**src/rtl/lighting_pkg.sv**
```systemverilog
// Shared types and defaults for the smart lighting
// mode controller and its press classifier.
package lighting_pkg;

  localparam int DEBOUNCE_T_DEF = 100;
  localparam int SWITCH_T_DEF   = 5300;

  typedef enum logic [2:0] {
    RELEASED,
    PRESS_DB,
    HELD,
    LONG_HELD,
    RELEASE_DB
  } press_state_t;

  typedef enum logic [1:0] {
    AUTO_OFF,
    AUTO_ON,
    MANUAL_OFF,
    MANUAL_ON
  } light_state_t;

  function automatic logic is_manual(
    light_state_t s
  );
    return (s == MANUAL_OFF) ||
           (s == MANUAL_ON);
  endfunction

  function automatic logic lamp_on(
    light_state_t s
  );
    return (s == AUTO_ON) ||
           (s == MANUAL_ON);
  endfunction

endpackage

```
**src/rtl/lighting_mode_controller_if.sv**
```systemverilog
// Pin bundle between the lighting controller,
// its button/sensor inputs and the shutdown timer.
interface lighting_if;

  logic push_button;
  logic infravermelho;
  logic timer_expired;
  logic timer_en;
  logic led;
  logic mode;

  modport master (
    output push_button,
    output infravermelho,
    output timer_expired,
    input  timer_en,
    input  led,
    input  mode
  );

  modport slave (
    input  push_button,
    input  infravermelho,
    input  timer_expired,
    output timer_en,
    output led,
    output mode
  );

endinterface

```
**src/rtl/lighting_mode_controller_classifier.sv**
```systemverilog
// Push-button conditioning: sync, debounce and
// short/long press classification.
module button_press_classifier
  import lighting_pkg::*;
#(
  parameter int DEBOUNCE_T = DEBOUNCE_T_DEF,
  parameter int SWITCH_T   = SWITCH_T_DEF
) (
  input  logic clk,
  input  logic rst,
  input  logic btn_i,
  output logic short_evt_o,
  output logic long_evt_o
);

  localparam int MAXT =
    (DEBOUNCE_T > SWITCH_T) ? DEBOUNCE_T
                            : SWITCH_T;
  localparam int CW = $clog2(MAXT) + 1;

  typedef logic [CW-1:0] cnt_t;

  localparam cnt_t DB_LAST =
    cnt_t'(DEBOUNCE_T - 1);
  localparam cnt_t HOLD_LAST =
    cnt_t'(SWITCH_T - 1);

  logic s1_q, s_q;
  press_state_t st_q, st_d;
  cnt_t db_q, db_d;
  cnt_t hold_q, hold_d;
  logic lh_q, lh_d;
  logic short_q, short_d;
  logic long_q, long_d;

  always_ff @(posedge clk or negedge rst) begin
    if (!rst) begin
      s1_q    <= 1'b0;
      s_q     <= 1'b0;
      st_q    <= RELEASED;
      db_q    <= '0;
      hold_q  <= '0;
      lh_q    <= 1'b0;
      short_q <= 1'b0;
      long_q  <= 1'b0;
    end else begin
      s1_q    <= btn_i;
      s_q     <= s1_q;
      st_q    <= st_d;
      db_q    <= db_d;
      hold_q  <= hold_d;
      lh_q    <= lh_d;
      short_q <= short_d;
      long_q  <= long_d;
    end
  end

  // db_q counts stable cycles at the new level;
  // lh_q remembers whether this press went long.
  always_comb begin
    st_d    = st_q;
    db_d    = db_q;
    hold_d  = hold_q;
    lh_d    = lh_q;
    short_d = 1'b0;
    long_d  = 1'b0;
    unique case (st_q)
      RELEASED, PRESS_DB: begin
        if (!s_q) begin
          st_d = RELEASED;
          db_d = '0;
        end else if (db_q == DB_LAST) begin
          st_d   = HELD;
          db_d   = '0;
          hold_d = '0;
          lh_d   = 1'b0;
        end else begin
          st_d = PRESS_DB;
          db_d = db_q + cnt_t'(1);
        end
      end
      HELD, LONG_HELD, RELEASE_DB: begin
        if (!s_q) begin
          if (db_q == DB_LAST) begin
            st_d    = RELEASED;
            db_d    = '0;
            hold_d  = '0;
            lh_d    = 1'b0;
            short_d = !lh_q;
          end else begin
            st_d = RELEASE_DB;
            db_d = db_q + cnt_t'(1);
          end
        end else begin
          db_d = '0;
          st_d = lh_q ? LONG_HELD : HELD;
          if (!lh_q) begin
            if (hold_q == HOLD_LAST) begin
              st_d   = LONG_HELD;
              lh_d   = 1'b1;
              long_d = 1'b1;
            end else begin
              hold_d = hold_q + cnt_t'(1);
            end
          end
        end
      end
      default: begin
        st_d = RELEASED;
        db_d = '0;
      end
    endcase
  end

  assign short_evt_o = short_q;
  assign long_evt_o  = long_q;

endmodule

```
**src/rtl/lighting_mode_controller.sv**
```systemverilog
// Manual/automatic lamp sequencer driving an
// external auto-shutdown timer.
module lighting_mode_controller
  import lighting_pkg::*;
#(
  parameter int DEBOUNCE_T = DEBOUNCE_T_DEF,
  parameter int SWITCH_T   = SWITCH_T_DEF
) (
  input  logic      clk,
  input  logic      rst,
  lighting_if.slave bus
);

  logic short_evt;
  logic long_evt;
  logic ir_s1_q, ir_s_q;
  light_state_t st_q, st_d;
  logic led_q, mode_q, ten_q;

  button_press_classifier #(
    .DEBOUNCE_T(DEBOUNCE_T),
    .SWITCH_T  (SWITCH_T)
  ) u_cls (
    .clk        (clk),
    .rst        (rst),
    .btn_i      (bus.push_button),
    .short_evt_o(short_evt),
    .long_evt_o (long_evt)
  );

  // Outputs track the state and presence values
  // being loaded on the same edge.
  always_ff @(posedge clk or negedge rst) begin
    if (!rst) begin
      ir_s1_q <= 1'b0;
      ir_s_q  <= 1'b0;
      st_q    <= AUTO_OFF;
      led_q   <= 1'b0;
      mode_q  <= 1'b0;
      ten_q   <= 1'b0;
    end else begin
      ir_s1_q <= bus.infravermelho;
      ir_s_q  <= ir_s1_q;
      st_q    <= st_d;
      led_q   <= lamp_on(st_d);
      mode_q  <= is_manual(st_d);
      ten_q   <= (st_d == AUTO_ON) && !ir_s1_q;
    end
  end

  always_comb begin
    st_d = st_q;
    if (long_evt) begin
      st_d = is_manual(st_q) ? AUTO_OFF
                             : MANUAL_OFF;
    end else begin
      unique case (st_q)
        AUTO_OFF:
          if (ir_s_q) st_d = AUTO_ON;
        AUTO_ON:
          if (bus.timer_expired && !ir_s_q)
            st_d = AUTO_OFF;
        MANUAL_OFF:
          if (short_evt) st_d = MANUAL_ON;
        MANUAL_ON:
          if (short_evt) st_d = MANUAL_OFF;
      endcase
    end
  end

  assign bus.led      = led_q;
  assign bus.mode     = mode_q;
  assign bus.timer_en = ten_q;

endmodule

```
**src/flat_wrapper.sv**
```systemverilog
// flat-port wrapper written by rule: the top's interface ports become plain ports
module lighting_mode_controller_flat import lighting_pkg::*;
#(
  parameter int DEBOUNCE_T = DEBOUNCE_T_DEF,
  parameter int SWITCH_T   = SWITCH_T_DEF
)
  (clk, rst, bus_push_button, bus_infravermelho, bus_timer_expired, bus_timer_en, bus_led, bus_mode);
  lighting_if bus_i ();
  input  logic clk;
  input  logic rst;
  input wire logic [$bits(bus_i.push_button)-1:0] bus_push_button;
  input wire logic [$bits(bus_i.infravermelho)-1:0] bus_infravermelho;
  input wire logic [$bits(bus_i.timer_expired)-1:0] bus_timer_expired;
  output wire logic [$bits(bus_i.timer_en)-1:0] bus_timer_en;
  output wire logic [$bits(bus_i.led)-1:0] bus_led;
  output wire logic [$bits(bus_i.mode)-1:0] bus_mode;
  assign bus_i.push_button = bus_push_button;
  assign bus_i.infravermelho = bus_infravermelho;
  assign bus_i.timer_expired = bus_timer_expired;
  assign bus_timer_en = bus_i.timer_en;
  assign bus_led = bus_i.led;
  assign bus_mode = bus_i.mode;
  lighting_mode_controller #(.DEBOUNCE_T(DEBOUNCE_T), .SWITCH_T(SWITCH_T)) u_core (.clk(clk), .rst(rst), .bus(bus_i));
endmodule
```
**config.mk**
```make
export PLATFORM = ihp-sg13g2
export DESIGN_NAME = lighting_mode_controller_flat
export DESIGN_NICKNAME = d
export VERILOG_FILES = /design/src/rtl/lighting_pkg.sv /design/src/rtl/lighting_mode_controller_if.sv /design/src/rtl/lighting_mode_controller_classifier.sv /design/src/rtl/lighting_mode_controller.sv /design/src/flat_wrapper.sv
export SDC_FILE = /design/constraint.sdc
export NUM_CORES = 1
export LEC_CHECK = 0
export BUFFER_PORTS_ARGS = -buffer_cell sg13g2_buf_2
export CORE_MARGIN = 17
export CORE_UTILIZATION = 50
export CTS_CLUSTER_DIAMETER = 30
export CTS_CLUSTER_SIZE = 4
export DETAILED_ROUTE_END_ITERATION = 10
export PLACE_DENSITY = 0.72
export SYNTH_ARGS = -nofsm -noshare
export SYNTH_HDL_FRONTEND = slang
export SYNTH_HIERARCHICAL = 1
export SYNTH_SLANG_ARGS = --single-unit
```
**constraint.sdc**
```tcl
create_clock -name clk -period 1.5 [get_ports clk]
set_input_delay 0.075 -clock clk [delete_from_list [all_inputs] [get_ports clk]]
set_output_delay 0.075 -clock clk [all_outputs]
set_load 0.02 [all_outputs]
```
# Yosys cells after proc, flatten, opt, wreduce, memory -nomap -nowiden
# Index checks and enable logic that the tools add are counted.
word_totals:
  reg_bits: 43
  inputBits: 5
  output_inout_bits: 3
  elab_cells: 83
classes:
  n_addsub: 2
  eq_ne: 15
  n_mux: 37
  n_reduce_logical: 15
op_table:
  columns: ["cell", "count"]
  rows:
  - ["$mux W14", 8]
  - ["$pmux W14 S2", 2]
  - ["$add A14 B1 Y14 const B", 2]
  - ["$mux W2", 8]
  - ["$eq A14 B13 Y1 const B", 1]
  - ["$eq A14 B7 Y1 const B", 1]
  - ["$mux W1", 14]
  - ["$eq A2 B2 Y1 const B", 4]
  - ["$pmux W2 S4", 1]
  - ["$eq A3 B2 Y1 const B", 2]
  - ["$mux W3", 2]
  - ["$ne A3 B3 Y1 const B", 2]
  - ["$pmux W3 S2", 1]
  - ["$eq A2 B1 Y1 const B", 2]
  - ["$reduce_and A4 Y1", 1]
  - ["$eq A3 B1 Y1 const B", 1]
  - ["$eq A3 B3 Y1 const B", 1]
  - ["$logic_not A1 Y1", 3]
  - ["$logic_not A3 Y1", 1]
  - ["$logic_or A1 B1 Y1", 3]
  - ["$reduce_or A3 Y1", 1]
  - ["$logic_and A1 B1 Y1", 2]
  - ["$logic_not A2 Y1", 1]
  - ["$ne A2 B2 Y1 const B", 1]
  - ["other kinds (4)", 4]

# Longest topological paths before layout
# Gate-level depths: netlist of the first run.
logic_depth:
  depth_word: 7
  mapped_depth: 7
  ltp_nobuf: 5

# By module
# Netlist of the first run, hierarchy kept.
by_module_without_submodules:
  columns: ["module", "n_inst", "cells_each", "area_per_inst_um2"]
  rows:
  - ["button_press_classifier", 1, 202, 3474.5]
  - ["lighting_mode_controller", 1, 13, 332.0]

# Least setup slack after synthesis of the first run
# Ideal clock, no wire load.
synth_path:
  path_type: "register to register"
  startpoint: "register u_core.u_cls.db_q[0]"
  endpoint: "register u_core.u_cls.hold_q[7]"
  setup_ns: 0.122
  arrival_ns: 1.063
  slack_ns: 0.315
  path_stages_with_launch: 7
  n_path_buf: 1
  period_less_slack_ns: 1.185
  cell_sequence: "dfrbpq_1 -> and4_1 -> nand4_1 -> a221oi_1 -> buf_2 -> nor2_1 -> mux2_1"
synth_via:
  elab_chain_cells: 4
  word_cells_on_any_way: 5
  cone_classes: "eq/ne (1); mux (4)"
synth_lines:
  columns: ["item", "line", "rtl"]
  rows:
  - ["start, declared", "lighting_mode_controller_classifier.sv:30", "cnt_t db_q, db_d;"]
  - ["start signal, assigned", "lighting_mode_controller_classifier.sv:41", "db_q <= '0;"]
  - ["start signal, assigned", "lighting_mode_controller_classifier.sv:50", "db_q <= db_d;"]
  - ["$eq A14 B7 Y1 *", "lighting_mode_controller_classifier.sv:72, lighting_mode_controller_classifier.sv:84", null]
  - ["$mux W14 *", null, null]
  - ["$mux W14, on equally long branches", null, null]
  - ["$pmux W14 S2 *", null, null]
  - ["end signal, assigned", "lighting_mode_controller_classifier.sv:51", "hold_q <= hold_d;"]
  - ["end, declared", "lighting_mode_controller_classifier.sv:31", "cnt_t hold_q, hold_d;"]
# Every way passes the cells marked *; elsewhere a longest branch is shown, timed or not. The select of a mux whose other input is x is not followed.
# A chain may end at the register's enable or synchronous reset.

# Worst setup path in the final report of the first run
layout_path:
  startpoint: "register u_core.u_cls.s_q"
  endpoint: "register u_core.u_cls.hold_q[3]"
layout_via:
  elab_chain_cells: 2
  word_cells_on_any_way: 6
  cone_classes: "eq/ne (3); mux (2); reduce/logical (1)"
layout_lines:
  columns: ["item", "line", "rtl"]
  rows:
  - ["start, declared", "lighting_mode_controller_classifier.sv:28", "logic s1_q, s_q;"]
  - ["start signal, assigned", "lighting_mode_controller_classifier.sv:48", "s_q <= s1_q;"]
  - ["$ne A3 B3 Y1 (no line), or another cell as far along", null, null]
  - ["$reduce_and A4 Y1 (no line) or $pmux W14 S2 (tied branches)", null, null]
# Several ways; a longest one is shown, not always the timed one.

==> results of run 1 <==
-- routing by layer --
layer,vias up,track usage (%),share of wire (%),routed length [µm]
Metal1,853,-,-,-
Metal2,723,14.2,49,2730
Metal3,31,9.41,48,2650
Metal4,0,0,3.0,168
Metal5,-,0,0,0
-- report_power, final --
group / internal [mW] / switching (mW)
clock: 0.234 / 0.249
combinational: 0.0219 / 0.0308
sequential: 1.49 / 0.00939
-- state kept, by name, indices dropped and copies added, names as in the netlist --
name                      count
u_core/u_cls/s1_q             1
u_core/u_cls/long_evt_o       1
u_core/u_cls/db_q            14
u_core/u_cls/st_q             3
u_core/bus.mode               1
u_core/bus.led                1
u_core/u_cls/s_q              1
u_core/u_cls/short_evt_o      1
u_core/u_cls/hold_q          14
u_core/ir_s1_q                1
u_core/bus.timer_en           1
u_core/ir_s_q                 1
u_core/u_cls/lh_q             1
-- cell usage after synthesis, drive strengths merged (4+ instances only) --
cell type  instances
a21o               4
nand3b             4
inv                9
buf                8
nor2              25
nand3             10
nor2b              9
nor4               7
xnor2              8
nand2b             5
dfrbpq            41
mux2               6
nand2             14
nand4              9
xor2               9
and4              10
nor3               4
o21ai             13
and2               7
a21oi              7
-- layout make-up --
type	instances	share of cell area (%)
flip-flops and latches	41	48.8
multi-input cells	157	40.4
repair buffers	26	5.51
clock buffers	9	3.17
inverters	9	1.19
clock inverters	7	0.925
-- cell families (layout without fill, tap and decap cells) --
group / count (synthesis) / in the layout / synth area share (%)
buffers and inverters: 17 / 51 / 3.48
multiplexers: 6 / 6 / 2.86
AO/OA/AOI/OAI: 28 / 28 / 7.58
AND/OR/NAND/NOR: 106 / 106 / 26.8
flip-flops: 41 / 41 / 52.8
XOR/XNOR: 17 / 17 / 6.48
-- metrics by stage --
stage / power [mW] / std cells
finish: 2.03 / 249
floorplan: 1.53 / 215
CTS: 2.05 / 249
global route: 2.09 / 249
detailed placement: 1.56 / 231
global placement: 1.56 / 231
-- critical path, stage by stage (launching register included) --
cell,delay [ps]
dfrbpq_1,260
buf_1,130
nor2b_1,110
a22oi_1,180
nor2_2,160
buf_1,160
nand4_1,150
o21ai_1,100
-- timing repair --
action	4_1_cts	5_1_grt
hold buffers	2	0
setup buffers	0	0
endpoints found under the hold margin	2	0
endpoints found under the setup margin	0	0
-- worst paths after layout --
kind	start	to	slack, ps	cells past startpoint
max	u_core/u_cls/s_q$_DFF_PN0_	u_core/u_cls/hold_q[3]$_DFFE_PN0P_	130	7
min	rst	u_core/u_cls/hold_q[1]$_DFFE_PN0P_	70	1
max reg2reg	u_core/u_cls/s_q$_DFF_PN0_	u_core/u_cls/hold_q[3]$_DFFE_PN0P_	130	7
min reg2reg	u_core/u_cls/s1_q$_DFF_PN0_	u_core/u_cls/s_q$_DFF_PN0_	200	0
max in group asynchronous	rst	u_core/u_cls/db_q[9]$_DFF_PN0_	1000	3
min in group clk	bus_timer_expired	u_core/bus.timer_en$_DFF_PN0_	150	4
==> out/qor.yml, run 1 <==
die:
  die_area_um2: 14700
  core_um2: 7220
  row_count: 22
  dieHeight_um: 121
  tapCellCount: 0
  chipWidth_um: 121
  io_pins: 8
  initial_core_util_pct: 52.7
global_route:
  antenna_found_initial: 0
  gr-usage-all-layers_pct: 5.76
  grt_pass1_wl_um: 9240
  grt_pass1_vias: 1599
  grt_max_degree: 9
  grt.overflow.total: 0
power:
  cellPowerDensity_nw_per_um2: 493
  p_leak_nw: 212
  ir_drop_mv: 4.02
setup_path:
  arrival_ps: 1470
  worstPathRequired_ps: 1590
  crit_path_start_kind: "flop"
  critPathKind: "flop to flop"
  end_kind: "flop"
  worst-path-max-fanout: 8
clocking:
  worstSkewPairLatency_ps: 230
  cts_tree: "done"
  path_clk_slew_ps: 50
  numCtsBuffers: 9
  htree_levels: 3
  ctsResizeCount: 0
  ctsLongestPathBuffers: 2
  cts_root_buf: "buf_4"
  numClockSinks: 41
route:
  ant_nets: 0
  drc: 0
  wl_per_cell_um: 22.3
  drt_iter0_drc: 96
  vias: 1607
  first_pass_iters: 4
  viasPerCell: 6.45
  routed_wl_um: 5540
yosys:
  synth_area_um2: 3810
  synthCells: 215
  syn_nets: 220
  yosys_register_bits: 41
  yosysWarnings: 5
  avgSynthCellArea_um2: 17.7
  synth_top_area_cell: "dfrbpq_1"
  synth_top_cell_area_share_pct: 52.8
  ys_seq_area_share_pct: 52.8
  yosysUniqueCellTypes: 31
  synth_top_flop_cell: "dfrbpq_1"
  yosys-top-cells-area: "dfrbpq_1, nor2_1, and4_1"
timing:
  worstMarginPinSlew_ps: 339
  fin_crit_sh_pct: 91.6
  fin_ws_ps: 126
  drv_fanout: 0
  timing.slew.headroom_pct: 86.5
  whs_ps: 73.7
  slew_viol_final: 0
  min_period_ps: 1370
  finalSetupTns_ps: 0
  max_freq_mhz: 728
  skew_ps: 5.56
  finalSetupViolCount: 0
  finalHoldViolCount: 0
  rsz0062_at_grt: "false"
layout:
  drive_gt1_share_pct: 8.84
  seq_area_um2: 2010
  final_cell_mix: "dfrbpq_1, nor2_1, inv_1, buf_1, nand2_1"
  final_area_um2: 4120
  multi_input_area_um2: 1670
  n_antenna_cell: 0
  nNetsFinal: 249
  fill_cells: 392
  post-route-util_pct: 57.0
  layout_commonest_cell: "dfrbpq_1"
  syn_to_final_growth_pct: 8.20
place:
  dpl-instance-area_um2: 3920
  hpwl_um: 4090
  numPortBuffers: 7
  place_ws_ps: 154
  gp_congestion: 0.453
run:
  maxCapViolCount: 0
worst_hold_path:
  hold_class: "input port to asynchronous set/reset pin"
status:
  status: "finished, final reports clean"
No activity file was read; power rests on OpenSTA's default activity.
==> run 2, diff against run 1 <==
--- a/config.mk
+++ b/config.mk
@@ -6,12 +6,13 @@
 export NUM_CORES = 1
 export LEC_CHECK = 0
 export BUFFER_PORTS_ARGS = -buffer_cell sg13g2_buf_2
-export CORE_MARGIN = 17
-export CORE_UTILIZATION = 50
+export CELL_PAD_IN_SITES_DETAIL_PLACEMENT = 1
+export CELL_PAD_IN_SITES_GLOBAL_PLACEMENT = 1
+export CORE_UTILIZATION = 49
 export CTS_CLUSTER_DIAMETER = 30
 export CTS_CLUSTER_SIZE = 4
 export DETAILED_ROUTE_END_ITERATION = 10
-export PLACE_DENSITY = 0.72
+export PLACE_DENSITY = 0.83
 export SYNTH_ARGS = -nofsm -noshare
 export SYNTH_HDL_FRONTEND = slang
 export SYNTH_HIERARCHICAL = 1
==> run 2 against run 1 <==
Compared with the run above: highest routed layer unchanged; sequential power barely moved; hold slack barely moved; critical endpoint unchanged; final area rose by 0.26%.
==> out/qor.yml, run 2 (synthesis gave the netlist of run 1 again) <==
route:
  vias: 1660  # +3.3%
  drt_iter0_drc: 134  # +40%
  wl_per_cell_um: 26.8  # +20%
  viasPerCell: 6.64  # +2.9%
  first_pass_iters: 5  # +1
  routed_wl_um: 6690  # +21%
  drc: 0  # unchanged
  ant_nets: 0  # unchanged
global_route:
  grt_max_degree: 9  # unchanged
  grt.overflow.total: 0  # unchanged
  grt_pass1_vias: 1781  # +11%
  gr-usage-all-layers_pct: 6.30  # +0.54 points
  grt_pass1_wl_um: 11100  # +20%
  antenna_found_initial: 0  # unchanged
run:
  maxCapViolCount: 0  # unchanged
setup_path:
  critPathKind: "flop to flop"
  crit_path_start_kind: "flop"
  worst-path-max-fanout: 8  # unchanged
  r2r-end: "u_core/u_cls/hold_q[3]$_DFFE_PN0P_"
  worst-r2r-setup-slack_ps: 110  # about the same
  end_kind: "flop"
  worst-r2r-cell-count: 6  # -1
  arrival_ps: 1490  # +20 ps
  reg2reg_from: "u_core/u_cls/st_q[2]$_DFF_PN0_"
  cpMaxStageDelayCell: "dfrbpq_1"
  critPathMaxStageDelay_ps: 270  # about the same
  worstPathRequired_ps: 1600  # about the same
  path_cells: "nor2b_2 -> a22oi_1 -> nor2_2 -> buf_1 -> nand4_1 -> o21ai_1"
clocking:
  ctsLongestPathBuffers: 2  # unchanged
  htree_levels: 3  # unchanged
  path_clk_slew_ps: 50  # about the same
  cts_tree: "done"
  worstSkewPairLatency_ps: 230  # about the same
  numCtsBuffers: 9  # unchanged
  numClockSinks: 41  # unchanged
  ctsResizeCount: 0  # unchanged
  cts_root_buf: "buf_4"
power:
  p_leak_nw: 190  # -10%
  ir_drop_mv: 2.32  # -42%
  cellPowerDensity_nw_per_um2: 496  # +0.52%
layout:
  top_regs: "u_core/u_cls/db_q (14), u_core/u_cls/hold_q (14), u_core/u_cls/st_q (3)"
  syn_to_final_growth_pct: 8.48
  nNetsFinal: 250  # +0.40%
  drive_gt1_share_pct: 9.60  # +0.76 points
  final_cells: 250  # +0.40%
  layout_commonest_cell: "dfrbpq_1"
  final_cell_mix: "dfrbpq_1, nor2_1, inv_1"
  n_antenna_cell: 0  # unchanged
  fill_cells: 484  # +23%
  final_area_um2: 4130  # +0.26%
timing:
  finalSetupViolCount: 0  # unchanged
  min_period_ps: 1390  # +12.7 ps
  skew_ps: 9.83  # +4.28 ps
  finalSetupTns_ps: 0  # unchanged
  rsz0062_at_grt: "false"
  fin_crit_sh_pct: 92.5  # +0.85 points
  worstMarginPinSlew_ps: 373  # +34.1 ps
  max_freq_mhz: 721  # -0.92%
  slew_viol_final: 0  # unchanged
  drv_fanout: 0  # unchanged
  timing.slew.headroom_pct: 85.1  # -1.4 points
  finalHoldViolCount: 0  # unchanged
place:
  dpl-instance-area_um2: 3910  # -0.28%
  dp_cells: 230  # -0.43%
  hpwl_um: 4900  # +20%
  gp_congestion: 0.456  # +0.71%
  numPortBuffers: 7  # unchanged
die:
  die_area_um2: 15200  # +3.1%
  row_count: 22  # unchanged
  initial_core_util_pct: 52.1  # -0.58 points
  core_um2: 7300  # +1.1%
  dieHeight_um: 123  # +1.6%
  chipWidth_um: 123  # +1.6%
  tapCellCount: 0  # unchanged
  io_pins: 8  # unchanged
worst_hold_path:
  hold_class: "input port to asynchronous set/reset pin"
status:
  status: "finished, final reports clean"
[run 2: worst max path at each step]
stage,from,to,slack (ps),cells after the start
final,u_core/u_cls/st_q[2]$_DFF_PN0_,u_core/u_cls/hold_q[3]$_DFFE_PN0P_,110,6
after global routing,u_core/u_cls/s_q$_DFF_PN0_,u_core/u_cls/hold_q[3]$_DFFE_PN0P_,5,6
after CTS,u_core/u_cls/st_q[2]$_DFF_PN0_,u_core/u_cls/hold_q[3]$_DFFE_PN0P_,60,6
after detailed placement,u_core/u_cls/st_q[2]$_DFF_PN0_,u_core/u_cls/hold_q[3]$_DFFE_PN0P_,60,6
after global placement,u_core/u_cls/st_q[2]$_DFF_PN0_,u_core/u_cls/hold_q[0]$_DFFE_PN0P_,120,6
after floorplan,u_core/u_cls/db_q[0]$_DFF_PN0_,u_core/u_cls/hold_q[7]$_DFFE_PN0P_,320,6
[run 2: worst max-delay path, delay by kind of cell, from the launching register on]
| kind | cells | cell delay [ps] |
|---|---|---|
| buf+inv | 1 | 140 |
| simple gates | 3 | 520 |
| flops | 1 | 270 |
| compound gates | 2 | 330 |
[run 2: what timing repair did]
action                                  CTS  global route
endpoints found under the hold margin     2             0
hold buffers                              2             0
endpoints found under the setup margin    0             3
setup buffers                             0             2
[run 2: power breakdown]
group | switching [mW] | internal, mW
Sequential | 0.00905 | 1.48
Clock | 0.264 | 0.235
Combinational | 0.0330 | 0.0210
Total | 0.306 | 1.74
[run 2: final cells by class]
class	instances	area [µm²]	share of cell area (%)
sequential	41	2010	48.6
clock buffer	9	131	3.16
clock inverter	7	38.1	0.923
inverter	9	49.0	1.19
timing repair buffer	27	238	5.76
multi-input combinational	157	1670	40.3
[run 2: per-layer routing]
metal / wire, µm / track usage [%] / up-vias
Metal1: - / - / 851
Metal2: 3740 / 16.6 / 789
Metal3: 2880 / 9.51 / 20
Metal4: 78 / 0 / 0
Metal5: 0 / 0 / -
[run 2: metrics by stage]
step | power [mW] | setup WS [ps] | hold WS (ps) | util [%]
floorplan | 1.53 | 315 | 107 | -
global placement | 1.56 | 123 | 166 | 53.5
detailed placement | 1.56 | 62.5 | 167 | 53.5
CTS | 2.06 | 63.7 | 72.1 | 56.2
global route | 2.10 | 4.64 | 61.7 | 56.5
finish | 2.05 | 113 | 74.1 | 56.5
==> run 3, diff against run 2 <==
--- a/config.mk
+++ b/config.mk
@@ -5,14 +5,16 @@
 export SDC_FILE = /design/constraint.sdc
 export NUM_CORES = 1
 export LEC_CHECK = 0
+export ABC_AREA = 1
 export BUFFER_PORTS_ARGS = -buffer_cell sg13g2_buf_2
+export CAP_MARGIN = 20
 export CELL_PAD_IN_SITES_DETAIL_PLACEMENT = 1
 export CELL_PAD_IN_SITES_GLOBAL_PLACEMENT = 1
-export CORE_UTILIZATION = 49
+export CORE_UTILIZATION = 48
 export CTS_CLUSTER_DIAMETER = 30
 export CTS_CLUSTER_SIZE = 4
 export DETAILED_ROUTE_END_ITERATION = 10
-export PLACE_DENSITY = 0.83
+export PLACE_DENSITY = 0.84
 export SYNTH_ARGS = -nofsm -noshare
 export SYNTH_HDL_FRONTEND = slang
 export SYNTH_HIERARCHICAL = 1
==> constraint.sdc (replaced) <==
create_clock -name clk -period 1.4 [get_ports clk]
set_input_delay 0.07 -clock clk [delete_from_list [all_inputs] [get_ports clk]]
set_output_delay 0.07 -clock clk [all_outputs]
set_load 0.02 [all_outputs]
==> run 3 against run 2 <==
Compared with the run above: the flow now finishes with violations (setup timing); die area grew 1.7%; first-iteration DRC count is 52% lower; count of clock-buffer cells in the layout is the same; wire length is 6.2% higher; highest routed layer unchanged; register-to-register slack worse by 120 ps; power grew 6.6%; maximum frequency fell by 1.4%; critical path depth grew 3; sequential power up 7%; sequential share of layout area shrank 3.2 points; hold slack gained 35 ps.
==> out/qor.yml, run 3 <==
yosys:
  synth_top_flop_cell: "dfrbpq_1"
  avgSynthCellArea_um2: 14.9  # -16%
  synth_top_area_cell: "dfrbpq_1"
  synth_top_cell_area_share_pct: 52.6  # -0.15 points
  synthCells: 256  # +19%
  ys_seq_area_share_pct: 52.6  # -0.15 points
  yosysWarnings: 5  # unchanged
  synth_most_common_cell: "dfrbpq_1"
  yosysUniqueCellTypes: 27  # -13%
  synth_area_um2: 3820  # +0.29%
  yosys-top-cells-area: "dfrbpq_1, nand2_1, nor2_1"
  syn_nets: 261  # +19%
  yosys_register_bits: 41  # unchanged
  synthTopCellsByCount: "dfrbpq_1, nand2_1, inv_1, nor2_1, o21ai_1"
route:
  routed_wl_um: 7110  # +6.2%
  first_pass_iters: 4  # -1
  wl_per_cell_um: 22.1  # -17%
  drt_iter0_drc: 64  # -52%
  wl_metal3_um: 2990  # +4.0%
  wl_metal2_um: 3890  # +4.1%
  wl_metal4_um: 227  # +190%
  drc: 0  # unchanged
  viasPerCell: 5.95  # -10%
  ant_nets: 0  # unchanged
  vias: 1911  # +15%
timing:
  skew_ps: 4.33  # -5.50 ps
  drv_fanout: 0  # unchanged
  max_freq_mhz: 711  # -1.4%
  rsz0062_at_grt: "true"
  finalSetupViolCount: 1  # +1
  fin_ws_ps: -6.74  # -120 ps
  fin_crit_sh_pct: 100  # +8.0 points
  worstMarginPinSlew_ps: 249  # -123 ps
  timing.slew.headroom_pct: 90.1  # +4.9 points
  finalHoldViolCount: 0  # unchanged
  whs_ps: 109  # +34.6 ps
  min_period_ps: 1410  # +19.8 ps
  slew_viol_final: 0  # unchanged
  finalSetupTns_ps: -6.74  # -6.74 ps
layout:
  syn_to_final_growth_pct: 15.9
  fill_cells: 550  # +14%
  n_antenna_cell: 0  # unchanged
  final_cell_mix: "inv_1, dfrbpq_1, buf_1"
  top_regs: "u_core/u_cls/db_q (14), u_core/u_cls/hold_q (14), u_core/u_cls/st_q (3)"
  layout_commonest_cell: "inv_1"
  nNetsFinal: 321  # +28%
  drive_gt1_share_pct: 15.0  # +5.4 points
die:
  row_count: 23  # +4.5%
  die_area_um2: 15400  # +1.7%
  io_pins: 8  # unchanged
  chipWidth_um: 124  # +0.84%
  core_um2: 7720  # +5.7%
  initial_core_util_pct: 49.4  # -2.7 points
  tapCellCount: 0  # unchanged
  dieHeight_um: 124  # +0.84%
run:
  maxCapViolCount: 0  # unchanged
clocking:
  ctsLongestPathBuffers: 2  # unchanged
  cts_tree: "done"
  htree_levels: 3  # unchanged
  numCtsBuffers: 9  # unchanged
  path_clk_slew_ps: 50  # about the same
  worstSkewPairLatency_ps: 220  # about the same
  numClockSinks: 41  # unchanged
  cts_root_buf: "buf_4"
setup_path:
  worst-r2r-setup-slack_ps: -7  # -120 ps
  critPathKind: "flop to flop"
  end_kind: "flop"
  crit_path_start_kind: "flop"
  worst-path-max-fanout: 4  # -4
  arrival_ps: 1510  # +20 ps
  worst-r2r-cell-count: 9  # +3
  path_cells: "nand2_2 -> nor3_2 -> nand3_1 -> nor3_2 -> nand3_1 -> nor3_2 -> nand2_2 -> nand2_2 -> nor2b_2"
  critPathMaxStageDelay_ps: 200  # -70 ps
  worstPathRequired_ps: 1500  # -100 ps
  reg2reg_from: "u_core/u_cls/db_q[0]$_DFF_PN0_"
  r2r-end: "u_core/u_cls/db_q[13]$_DFF_PN0_"
  cpMaxStageDelayCell: "dfrbpq_2"
power:
  power.share.sequential_pct: 73.3  # +0.3 points
  cellPowerDensity_nw_per_um2: 493  # -0.57%
  clock_power_share_pct: 23.6  # -0.8 points
  combPwrFrac_pct: 3.0  # +0.4 points
  p_leak_nw: 188  # -1.4%
  p_sw_mw: 0.316  # +3.1%
  switching_share_pct: 14.5  # -0.48 points
  p_int_mw: 1.86  # +7.2%
  ir_drop_mv: 3.36  # +45%
global_route:
  gr-usage-all-layers_pct: 6.30  # about the same
  grt_pass1_wl_um: 11300  # +1.3%
  grt_max_degree: 9  # unchanged
  grt.overflow.total: 0  # unchanged
  grt_use_metal2_pct: 16.5  # -0.10 points
  antenna_found_initial: 0  # unchanged
  metal4_usage_pct: 0  # unchanged
  grt_util_metal3_pct: 9.58  # +0.072 points
  gr-max-usage-layer: "Metal2"
  grt_pass1_vias: 1926  # +8.1%
status:
  violations: "setup timing"
  status: "finished, violations left"
place:
  gp_congestion: 0.444  # -2.7%
  numPortBuffers: 7  # unchanged
  hpwl_um: 5100  # +4.1%
worst_hold_path:
  hold_class: "input port to asynchronous set/reset pin"
run 3: cell types whose count changed in the layout (fill, tap and decap cells not counted), sizes merged, moves of 6 or more:
cell	change
buf	+23
mux2	-6
nand2	+30
inv	+32
and2	-6
xor2	-7
and4	-10
nor3	+15
o21ai	+7
nor2	+14
xnor2	-7
run 3: final cells by class:
class,instances,area [µm²],share of cell area (%)
Multi-Input combinational cell,173,1600,36.2
Sequential cell,41,2010,45.5
Inverter,41,241,5.45
Clock inverter,7,38.1,0.861
Timing Repair Buffer,50,403,9.10
Clock buffer,9,131,2.95
run 3: per-layer routing:
layer | vias up | part of all wire, %
Metal4 | 0 | 3.2
Metal1 | 989 | -
Metal5 | - | 0
Metal3 | 39 | 42
Metal2 | 883 | 55
run 3: critical path, delay by kind of cell (launching register included):
kind / cells / cell delay (ps)
DFF: 1 / 200
and+or+nand+nor: 9 / 1080
run 3: what timing repair did:
item,in CTS,in global routing
setup buffers,0,20
hold endpoints to repair,2,0
hold buffers,2,0
gates resized for setup,0,12
setup endpoints to repair,0,13
run 3: cell families after synthesis:
family | share of synthesized area [%]
AOI/OAI and AO/OA | 7.65
xor gates and xnor gates | 1.14
buffers and inverters | 6.70
DFF | 52.6
and+or+nand+nor | 31.9
run 3: power by group through the flow:
| stage | sequential (mW) | clock, mW | combinational [mW] |
|---|---|---|---|
| 6_report | 1.60 | 0.515 | 0.0664 |
| 5_1_grt | 1.60 | 0.571 | 0.0743 |
| 4_1_cts | 1.60 | 0.531 | 0.0644 |
| 3_5_place_dp | 1.62 | 0 | 0.0606 |
| 3_3_place_gp | 1.62 | 0 | 0.0593 |
| 2_1_floorplan | 1.62 | 0 | 0.0241 |
run 3: worst max-delay path by stage:
stage	start	slack, ps	endpoint	depth (start not counted)
floorplan	u_core/u_cls/db_q[0]$_DFF_PN0_	170	u_core/u_cls/db_q[13]$_DFF_PN0_	9
global placement	u_core/u_cls/db_q[0]$_DFF_PN0_	70	u_core/u_cls/db_q[13]$_DFF_PN0_	9
detailed placement	u_core/u_cls/db_q[0]$_DFF_PN0_	70	u_core/u_cls/db_q[13]$_DFF_PN0_	9
CTS	u_core/u_cls/db_q[0]$_DFF_PN0_	40	u_core/u_cls/db_q[13]$_DFF_PN0_	9
global route	u_core/u_cls/db_q[0]$_DFF_PN0_	-110	u_core/u_cls/db_q[13]$_DFF_PN0_	9
finish	u_core/u_cls/db_q[0]$_DFF_PN0_	-7	u_core/u_cls/db_q[13]$_DFF_PN0_	9
run 3: through the flow:
| stage | instances | instance area [µm²] | total power, mW | setup WS, ps | util (%) |
|---|---|---|---|---|---|
| 2_1_floorplan | 256 | 3820 | 1.64 | 172 | - |
| 3_3_place_gp | 283 | 4020 | 1.68 | 69.0 | 52.1 |
| 3_5_place_dp | 283 | 4020 | 1.68 | 69.7 | 52.1 |
| 4_1_cts | 301 | 4220 | 2.19 | 42.0 | 54.7 |
| 5_1_grt | 321 | 4430 | 2.24 | -110 | 57.3 |
| 6_report | 321 | 4430 | 2.18 | -6.74 | 57.3 |
